[src/rtl/mux_10to1.sv]
// Registered N_IN-to-1 lane selector with an out-of-range select flag.
// One cycle of latency. Synchronous active-high reset takes priority over the capture enable.
module mux_10to1 #(
  parameter int unsigned N_IN   = 10,
  parameter int unsigned DATA_W = 1,
  parameter int unsigned SEL_W  = 4
) (
  input  logic                     clk,
  input  logic                     rst,
  input  logic                     en,
  input  logic [N_IN*DATA_W-1:0]   In,
  input  logic [SEL_W-1:0]         sel,
  output logic [DATA_W-1:0]        Out,
  output logic                     sel_err
);

  // Reject configurations that cannot be addressed or make no sense as a mux.
  if (N_IN < 2) begin : g_bad_min
    $error("mux_10to1: N_IN must be at least 2");
  end
  if (N_IN > (1 << SEL_W)) begin : g_bad_sel
    $error("mux_10to1: SEL_W too narrow to address N_IN lanes");
  end

  logic [DATA_W-1:0] out_q, out_d;
  logic              sel_err_q, sel_err_d;
  logic [DATA_W-1:0] lane_sel;
  logic              in_range;

  // Per-lane compare: only a code that matches a real lane marks the select as valid.
  always_comb begin
    lane_sel = '0;
    in_range = 1'b0;
    for (int k = 0; k < N_IN; k++) begin
      if (sel == SEL_W'(k)) begin
        lane_sel = In[k*DATA_W +: DATA_W];
        in_range = 1'b1;
      end
    end
  end

  always_comb begin
    out_d     = out_q;
    sel_err_d = sel_err_q;
    if (en) begin
      out_d     = in_range ? lane_sel : '0;
      sel_err_d = ~in_range;
    end
  end

  always_ff @(posedge clk) begin
    if (rst) begin
      out_q     <= '0;
      sel_err_q <= 1'b0;
    end else begin
      out_q     <= out_d;
      sel_err_q <= sel_err_d;
    end
  end

  assign Out     = out_q;
  assign sel_err = sel_err_q;

endmodule

[config.mk]
export PLATFORM = ihp-sg13g2
export DESIGN_NAME = mux_10to1
export DESIGN_NICKNAME = d
export VERILOG_FILES = /design/src/rtl/mux_10to1.sv
export SDC_FILE = /design/constraint.sdc
export NUM_CORES = 1
export LEC_CHECK = 0
export BUFFER_PORTS_ARGS = -buffer_cell sg13g2_buf_2
export CAP_MARGIN = 25
export CORE_AREA = 18 18 81 84
export DETAILED_ROUTE_END_ITERATION = 8
export DIE_AREA = 0 0 99 102
export PLACE_DENSITY = 0.32
export RECOVER_POWER = 50
export REMOVE_ABC_BUFFERS = 1
export SETUP_SLACK_MARGIN = 0.5
export SLEW_MARGIN = 0
export SYNTH_ARGS = -nofsm -noshare
export SYNTH_HDL_FRONTEND = slang
export SYNTH_SLANG_ARGS = --single-unit
[constraint.sdc]
create_clock -name clk -period 1.23 [get_ports clk]
set_clock_uncertainty 0.05 [all_clocks]
set_input_delay 0.123 -clock clk [delete_from_list [all_inputs] [get_ports clk]]
set_output_delay 0.123 -clock clk [all_outputs]
set_load 0.1 [all_outputs]
==> flow_metrics.py, run 1 <==
metrics = {
    "setup_path": {
        "worst_setup_path_start_kind": "register",
        "crit_family": "buffers and inverters",
        "cpPeakStageDelay_ns": 0.35,
        "critPathRequiredTime_ns": 1.06,
        "end_kind": "output pin",
        "reg2regPathDepth": 3,
        "slowest_stage": "buf_1",
        "r2r_setup_slack_ns": 0.70,
        "reg2reg_to": "Out",
        "crit_buf_inv": 1,
        "cp_data_arrival_time_ns": 0.65,
        "reg2reg_from": "Out",
        "crit_chain": "buf_1",
        "path_class": "register to output pin",
        "critPathMaxFanout": 2,
    },
    "placed_design": {
        "placed_area_um2": 512,
        "port_buffers": 18,
        "hpwl_um": 981,
        "place_congestion": 0.502,
        "dp_slack_ns": 0.342,
        "dp.cells": 43,
    },
    "worst_hold_path": {
        "min_from": "rst",
        "hp-class": "primary input to register",
        "min_to": "sel_err",
        "holdPathStages": 2,
    },
    "route": {
        "dr_total_vias": 229,
        "via_per_inst": 4.98,
        "wirelength_metal2_um": 472,
        "wl_per_cell_um": 23.9,
        "drc_errors": 0,
        "routed_wl_um": 1100,
        "drt_pre_antenna_iters": 3,
        "metal4WireLength_um": 0,
        "ant_nets": 0,
        "dr_wl_metal3_um": 628,
        "drt-initial-drc-count": 5,
    },
    "synth": {
        "ys_seq_elements": 2,
        "synthCells": 24,
        "synth_cell_types": 13,
        "syn_avg_cell_area_um2": 14.2,
        "syn_area_um2": 341,
        "ys_warn_count": 1,
        "yosysSeqAreaShare": 0.287,
    },
    "layout": {
        "stdcell_area_um2": 552,
        "final_nets": 65,
        "layout.cells.non_filler": 46,
        "area_delta_synth_final_pct": 61.7,
        "diodes": 0,
        "fillCellCount": 307,
        "final_util": 0.138,
        "drive_above_1_share": 0.457,
    },
    "clocking": {
        "cts_max_path_buffers": 2,
        "cts_buffers": 3,
        "cts_tree": "built",
        "clk_latency_ns": 0.13,
        "hold_buffers": 0,
        "cts_setup_buffers": 0,
        "clkTransAtPathRegs_ns": 0.02,
        "clock-root-buffer": "buf_2",
        "htreeDepth": 1,
        "cts.sinks": 2,
    },
    "floorplan": {
        "die_x_um": 99,
        "core-area_mm2": 0.00401,
        "row_count": 17,
        "taps": 0,
        "io_pins": 19,
        "die_height_um": 102,
        "dieArea_mm2": 0.0101,
        "initial_core_util": 0.0851,
    },
    "power": {
        "power_density_mw_per_mm2": 408,
        "power_mw": 0.225,
        "p_leak_nw": 217,
        "peakVddDrop_uv": 525,
    },
    "timing": {
        "drv_fanout": 0,
        "slew_viol_final": 0,
        "fin_crit_sh": 0.672,
        "setup_ws_ns": 0.403,
        "worst_pin_slew_ns": 0.419,
        "maxSlewHeadroom": 0.833,
        "setup_violations": 0,
        "holdWs_ns": 0.0765,
        "max_freq_ghz": 1.21,
        "finalHoldViolCount": 0,
        "timing.setup.tns_ns": 0,
        "min_period_ns": 0.827,
        "rsz0062_at_grt": "yes",
    },
    "global_routing": {
        "grt_use_total": 0.0170,
        "grt_pass1_wl_um": 1720,
        "grt_max_degree": 6,
        "grt-ovfl-total": 0,
        "antenna_found_initial": 0,
        "first_global_vias": 276,
    },
    "outcome": {
        "outcome": "finished, final reports clean",
    },
    "job": {
        "cap_violations": 0,
    },
}
[how the worst max path moves through the flow]
stage / from / to / slack (ns) / cells past startpoint
after floorplan: Out / Out / 0.38 / 3
after global placement: sel[1] / Out / 0.35 / 5
after detailed placement: sel[1] / Out / 0.34 / 5
after CTS: sel[1] / Out / 0.52 / 5
after global routing: sel_err / sel_err / 0.37 / 1
final: sel_err / sel_err / 0.40 / 1
[final cells by class]
| cell class | count | area, um^2 | area share |
|---|---|---|---|
| multi-input combinational | 20 | 230 | 0.418 |
| timing repair buffer | 18 | 176 | 0.319 |
| sequential | 2 | 98.0 | 0.178 |
| clock buffer | 3 | 27.2 | 0.0493 |
| tie | 2 | 14.5 | 0.0263 |
| inverter | 1 | 5.44 | 0.00987 |
[routing by layer]
metal   GRT usage  share of wire  vias to the layer above
Metal1          -              -                      134
Metal4          0              0                        0
Metal5          0              0                        -
Metal2     0.0306           0.43                       95
Metal3     0.0364           0.57                        0
[flip-flops by register name, indices dropped and copies added (netlist names)]
name / count
Out: 1
sel_err: 1
[synth_stat cells, drive strengths merged]
master	count	area, um^2
nor2	5	36.3
mux2	4	74.4
nand3	3	27.2
a221oi	2	29.0
dfrbpq	2	98.0
nand2b	2	18.1
a21o	1	12.7
a21oi	1	9.07
inv	1	5.44
nand3b	1	12.7
nor4	1	10.9
tiehi	1	7.26
[logic make-up (layout without fill, tap and decap cells)]
family / after synthesis / after routing / share of synthesized area
buffers and inverters: 1 / 22 / 0.0160
flip-flops: 2 / 2 / 0.287
AO/OA/AOI/OAI: 4 / 4 / 0.149
AND/OR/NAND/NOR: 12 / 12 / 0.309
multiplexers: 4 / 4 / 0.218
other: 1 / 2 / 0.0213
[placed cells by master, fill, tap and decap left out, drive strengths merged]
master / synthesis / routed
a21oi: 1 / 1
mux2: 4 / 4
nand3: 3 / 3
nor4: 1 / 1
nand2b: 2 / 2
dfrbpq: 2 / 2
inv: 1 / 1
a221oi: 2 / 2
nand3b: 1 / 1
nor2: 5 / 5
tiehi: 1 / 2
a21o: 1 / 1
buf: 0 / 21
[power by group]
part           switching, mW  total (mW)  internal [mW]
logic                 0.0319      0.0621         0.0303
registers            0.00115      0.0944         0.0933
clock network         0.0211      0.0685         0.0472
total                 0.0542       0.225          0.171
[timing repair]
action	4_1_cts	5_1_grt
endpoints found under the setup margin	1	2
resized for setup	2	1
pin swaps	2	1
[worst register-to-register path, delay by kind of cell, from the launching register on]
kind               cells  stage delay, ns
and+or+nand+nor        2            0.09
AOI/OAI and AO/OA      1            0.11
DFF                    1            0.17
Power figures use the tool's default switching activity.
==> inputs of run 2 (changes only) <==
ABC_AREA = 1   (was unset)
PLACE_DENSITY = 0.34   (was 0.32)
clock period = 0.8 ns   (was 1.23 ns; I/O delays follow)
==> run 2 against run 1 <==
Combinational power rose by 82%; power rose by 62%; sequential power rose by 56%; highest routed layer unchanged; core utilization rose by 2.8 points; die area did not move.
==> flow_metrics.py, run 2 <==
metrics = {
    "synth": {
        "synthCells": 38,
        "ys_seq_elements": 2,
        "syn_avg_cell_area_um2": 10.2,
        "synthTopCellsByCount": "nand2_1 (11), nand3_1 (9), nor2_1 (5)",
        "ys_warn_count": 1,
        "synthMuxAreaShare": 0,
        "synthSimpleGateAreaFrac": 0.612,
        "synthFlopType": "dfrbpq_1",
        "synth_xor_area_frac": 0,
        "syn_area_um2": 388,
        "synth_most_common_cell": "nand2_1",
        "ys_top_cells_by_area": "dfrbpq_1 (25%), nand3_1 (21%), nand2_1 (21%)",
        "synth_comb_area_leader": "simple AND/OR/NAND/NOR gates",
        "synth_compound_area_frac": 0.0701,
        "yosysSeqAreaShare": 0.252,
        "synth_top_area_cell": "dfrbpq_1",
        "synth_cell_types": 11,
        "synth_top_area_frac": 0.252,
    },
    "route": {
        "drt_pre_antenna_iters": 3,
        "dr_wl_metal3_um": 454,
        "routed_wl_um": 1250,
        "wl_per_cell_um": 20.6,
        "ant_nets": 0,
        "dr_total_vias": 281,
        "drc_errors": 0,
        "drt-initial-drc-count": 7,
        "metal4WireLength_um": 0,
        "via_per_inst": 4.61,
        "wirelength_metal2_um": 799,
    },
    "timing": {
        "fin_crit_sh": 0.811,
        "maxSlewHeadroom": 0.915,
        "worst_pin_slew_ns": 0.213,
        "setup_violations": 0,
        "slew_viol_final": 0,
        "max_freq_ghz": 1.54,
        "rsz0062_at_grt": "yes",
        "finalHoldViolCount": 0,
        "drv_fanout": 0,
        "min_period_ns": 0.649,
    },
    "floorplan": {
        "taps": 0,
        "row_count": 17,
        "initial_core_util": 0.0968,
        "die_height_um": 102,
        "core-area_mm2": 0.00401,
        "io_pins": 19,
        "die_x_um": 99,
        "dieArea_mm2": 0.0101,
    },
    "placed_design": {
        "dp.cells": 57,
        "place_congestion": 0.487,
        "hpwl_um": 1120,
        "placed_area_um2": 559,
        "port_buffers": 18,
    },
    "setup_path": {
        "reg2reg_from": "Out",
        "worst_setup_path_start_kind": "register",
        "slowest_stage": "buf_2",
        "path_class": "register to output pin",
        "r2r_setup_slack_ns": 0.27,
        "critPathRequiredTime_ns": 0.67,
        "reg2regPathDepth": 3,
        "cp_data_arrival_time_ns": 0.52,
        "reg2reg_to": "Out",
        "cpPeakStageDelay_ns": 0.21,
        "crit_family": "buffers and inverters",
        "crit_chain": "buf_2",
        "end_kind": "output pin",
        "critPathMaxFanout": 2,
        "crit_buf_inv": 1,
    },
    "clocking": {
        "clkTransAtPathRegs_ns": 0.02,
        "cts.sinks": 2,
        "clk_latency_ns": 0.13,
        "htreeDepth": 1,
        "cts_buffers": 3,
        "clock-root-buffer": "buf_2",
        "cts_tree": "built",
        "cts_max_path_buffers": 2,
    },
    "worst_hold_path": {
        "min_to": "sel_err",
        "hp-class": "primary input to register",
        "min_from": "en",
        "holdPathStages": 2,
    },
    "global_routing": {
        "grt_max_degree": 8,
        "antenna_found_initial": 0,
        "grt_pass1_wl_um": 2040,
        "grt_use_total": 0.0196,
        "first_global_vias": 325,
        "grt-ovfl-total": 0,
    },
    "layout": {
        "area_delta_synth_final_pct": 71.0,
        "final_common_cell": "buf_2",
        "diodes": 0,
        "final_nets": 80,
        "drive_above_1_share": 0.426,
        "stdcell_area_um2": 664,
        "final_cell_mix": "buf_2 (18), nand2_1 (10), nand3_1 (9)",
        "layout.cells.non_filler": 61,
    },
    "power": {
        "power_density_mw_per_mm2": 549,
        "p_leak_nw": 208,
        "power_mw": 0.365,
        "peakVddDrop_uv": 4160,
    },
    "job": {
        "cap_violations": 0,
    },
    "outcome": {
        "outcome": "finished, final reports clean",
    },
}
## run 2: cell count changes in the layout (fill, tap and decap cells not counted), sizes merged
cell,before,now
nand3b,1,0
mux2,4,0
inv,1,3
nand3,3,9
nor2,5,7
nand2,0,11
a21o,1,0
a221oi,2,0
nand2b,2,0
o21ai,0,2
buf,21,22
nor2b,0,2
nor4,1,0
## run 2: per-stage QoR
step / utilization / hold slack (ns) / setup slack (ns) / setup TNS (ns)
finish: 0.166 / 0.0751 / 0.151 / 0
global route: 0.166 / 0.0751 / 0.106 / 0
CTS: 0.169 / 0.0792 / 0.238 / 0
detailed placement: 0.139 / 0.208 / 0.0777 / 0
global placement: 0.139 / 0.205 / 0.0735 / 0
floorplan: - / 0.105 / -0.0373 / -0.0497
## run 2: what timing repair did
| item | CTS | global route |
|---|---|---|
| hold buffers | 0 | 0 |
| resized for setup | 11 | 1 |
| setup buffers | 1 | 0 |
| endpoints found under the setup margin | 4 | 4 |
| pin swaps | 6 | 2 |
## run 2: metal layers
layer,part of all wire,up-vias,global-route usage
Metal1,-,168,-
Metal2,0.64,113,0.0527
Metal3,0.36,0,0.0282
Metal4,0,0,0
Metal5,0,-,0
## run 2: worst max-delay path by stage
stage / startpoint / end / slack [ns] / depth (start not counted)
floorplan: Out / Out / -0.04 / 3
global placement: sel[1] / Out / 0.07 / 8
detailed placement: sel[1] / Out / 0.08 / 8
CTS: Out / Out / 0.24 / 1
global route: sel_err / sel_err / 0.11 / 1
finish: sel_err / sel_err / 0.15 / 1
## run 2: cell families after synthesis
kind of cell / after synthesis
buf+inv: 3
other cells: 1
simple gates: 29
flops: 2
compound gates: 3
## run 2: layout make-up
type / instances / area (um^2)
repair buffers: 19 / 236
multi-input cells: 32 / 269
clock buffers: 3 / 27.2
fillers: 321 / 3350
flip-flops and latches: 2 / 99.8
tie cells: 2 / 14.5
inverters: 3 / 18.1
## run 2: report_power, final
group	internal [mW]	switching, mW	total, mW
combinational	0.0552	0.0581	0.113
clock	0.0725	0.0316	0.104
sequential	0.144	0.00266	0.147
total	0.272	0.0924	0.365
==> inputs of run 3 (changes only) <==
ABC_AREA = 0   (was 1)
PLACE_DENSITY = 0.32   (was 0.34)
==> run 3 against run 2 <==
Global-route usage decreased by 0.27 points; maximum frequency decreased by 0.86%; count of clock-buffer cells in the layout unchanged; combinational power decreased by 4%; via count decreased by 16%; non-clock buffer count increased by 3; sequential power about the same; flip-flop and latch count unchanged; die area unchanged; setup slack got worse by 0.0056 ns.
==> flow_metrics.py, run 3 (same netlist as run 1, synthesis figures left out) <==
metrics = {
    "timing": {
        "slew_viol_final": 0,
        "drv_fanout": 0,
        "finalHoldViolCount": 0,
        "max_freq_ghz": 1.53,
        "maxSlewHeadroom": 0.914,
        "setup_violations": 0,
        "fin_crit_sh": 0.818,
        "holdWs_ns": 0.0334,
        "rsz0062_at_grt": "yes",
        "min_period_ns": 0.654,
        "setup_ws_ns": 0.146,
        "worst_pin_slew_ns": 0.216,
    },
    "power": {
        "power_density_mw_per_mm2": 583,
        "peakVddDrop_uv": 1450,
        "p_leak_nw": 212,
    },
    "setup_path": {
        "r2r_setup_slack_ns": 0.26,
        "crit_buf_inv": 1,
        "reg2reg_from": "Out",
        "critPathCapture": "sel_err",
        "crit_cells": 1,
        "end_kind": "output pin",
        "critPathMaxFanout": 2,
        "path_class": "register to output pin",
        "cp_data_arrival_time_ns": 0.52,
        "cpPeakStageDelay_ns": 0.21,
        "crit_family": "buffers and inverters",
        "critPathRequiredTime_ns": 0.67,
        "cp-startpoint": "sel_err",
        "reg2regPathDepth": 3,
        "reg2reg_to": "Out",
        "crit_chain": "buf_2",
        "slowest_stage": "buf_2",
        "worst_setup_path_start_kind": "register",
    },
    "route": {
        "via_per_inst": 4.74,
        "dr_total_vias": 237,
        "routed_wl_um": 1170,
        "drt_pre_antenna_iters": 2,
        "ant_nets": 0,
        "drt-initial-drc-count": 3,
        "drc_errors": 0,
        "wl_per_cell_um": 23.3,
    },
    "layout": {
        "layout.cells.non_filler": 50,
        "multi_input_area_um2": 238,
        "drive_above_1_share": 0.560,
        "fillCellCount": 315,
        "final_cell_mix": "buf_2 (22), mux2_1 (3), nor2_1 (3), nand3_1 (3)",
        "final_common_cell": "buf_2",
        "register_area_um2": 102,
        "area_delta_synth_final_pct": 81.4,
        "final_nets": 69,
        "diodes": 0,
    },
    "floorplan": {
        "die_x_um": 99,
        "row_count": 17,
        "dieArea_mm2": 0.0101,
        "initial_core_util": 0.0851,
        "core-area_mm2": 0.00401,
        "io_pins": 19,
        "taps": 0,
        "die_height_um": 102,
    },
    "clocking": {
        "cts_buffers": 3,
        "cts.sinks": 2,
        "htreeDepth": 1,
        "clk_latency_ns": 0.13,
        "clkTransAtPathRegs_ns": 0.02,
        "hold_buffers": 0,
        "clock-root-buffer": "buf_2",
        "cts_max_path_buffers": 2,
        "cts_tree": "built",
    },
    "placed_design": {
        "dp_slack_ns": -0.0258,
        "port_buffers": 18,
        "place_congestion": 0.504,
        "hpwl_um": 995,
        "dp.cells": 46,
    },
    "worst_hold_path": {
        "hp-class": "primary input to register",
    },
    "global_routing": {
        "grt-ovfl-total": 0,
        "antenna_found_initial": 0,
        "grt_use_total": 0.0169,
        "grt_max_degree": 6,
        "grt_pass1_wl_um": 1670,
        "first_global_vias": 284,
    },
    "job": {
        "cap_violations": 0,
    },
    "outcome": {
        "outcome": "finished, final reports clean",
    },
}
## run 3: cell count changes in the layout (fill, tap and decap cells not counted), sizes merged, moves of 3 or more
cell | previous run | this run
nand3 | 9 | 3
nand2 | 11 | 0
mux2 | 0 | 4
buf | 22 | 25
## run 3: how the worst min path moves through the flow
stage,startpoint,to,cells after the start
floorplan,rst,sel_err,1
global placement,rst,sel_err,2
detailed placement,rst,sel_err,2
CTS,rst,sel_err,2
global route,rst,sel_err,2
finish,rst,sel_err,2
## run 3: final cells by class
class / count / share of cell area
flip-flops and latches: 2 / 0.164
repair buffers: 22 / 0.375
inverters: 1 / 0.00880
clock buffers: 3 / 0.0440
multi-input cells: 20 / 0.384
tie cells: 2 / 0.0235
## run 3: routing by layer
metal | vias up | wire, um | track usage
Metal4 | 0 | 0 | 0
Metal1 | 140 | - | -
Metal5 | - | 0 | 0
Metal3 | 0 | 646 | 0.0346
Metal2 | 97 | 519 | 0.0324
## run 3: what timing repair did
item,in CTS,in global routing
endpoints found under the setup margin,4,4
pin swaps,3,3
setup buffers,0,1
gates resized for setup,10,2
## run 3: power breakdown
group / internal [mW] / switching [mW]
logic: 0.0560 / 0.0516
clock network: 0.0726 / 0.0330
registers: 0.146 / 0.00194
## run 3: per-stage QoR
step | setup TNS (ns) | cell area [um^2] | util | total power [mW]
floorplan | -0.0514 | 348 | - | 0.197
global placement | -0.0268 | 533 | 0.133 | 0.242
detailed placement | -0.0258 | 533 | 0.133 | 0.243
CTS | 0 | 635 | 0.158 | 0.373
global route | 0 | 619 | 0.154 | 0.387
finish | 0 | 619 | 0.154 | 0.361
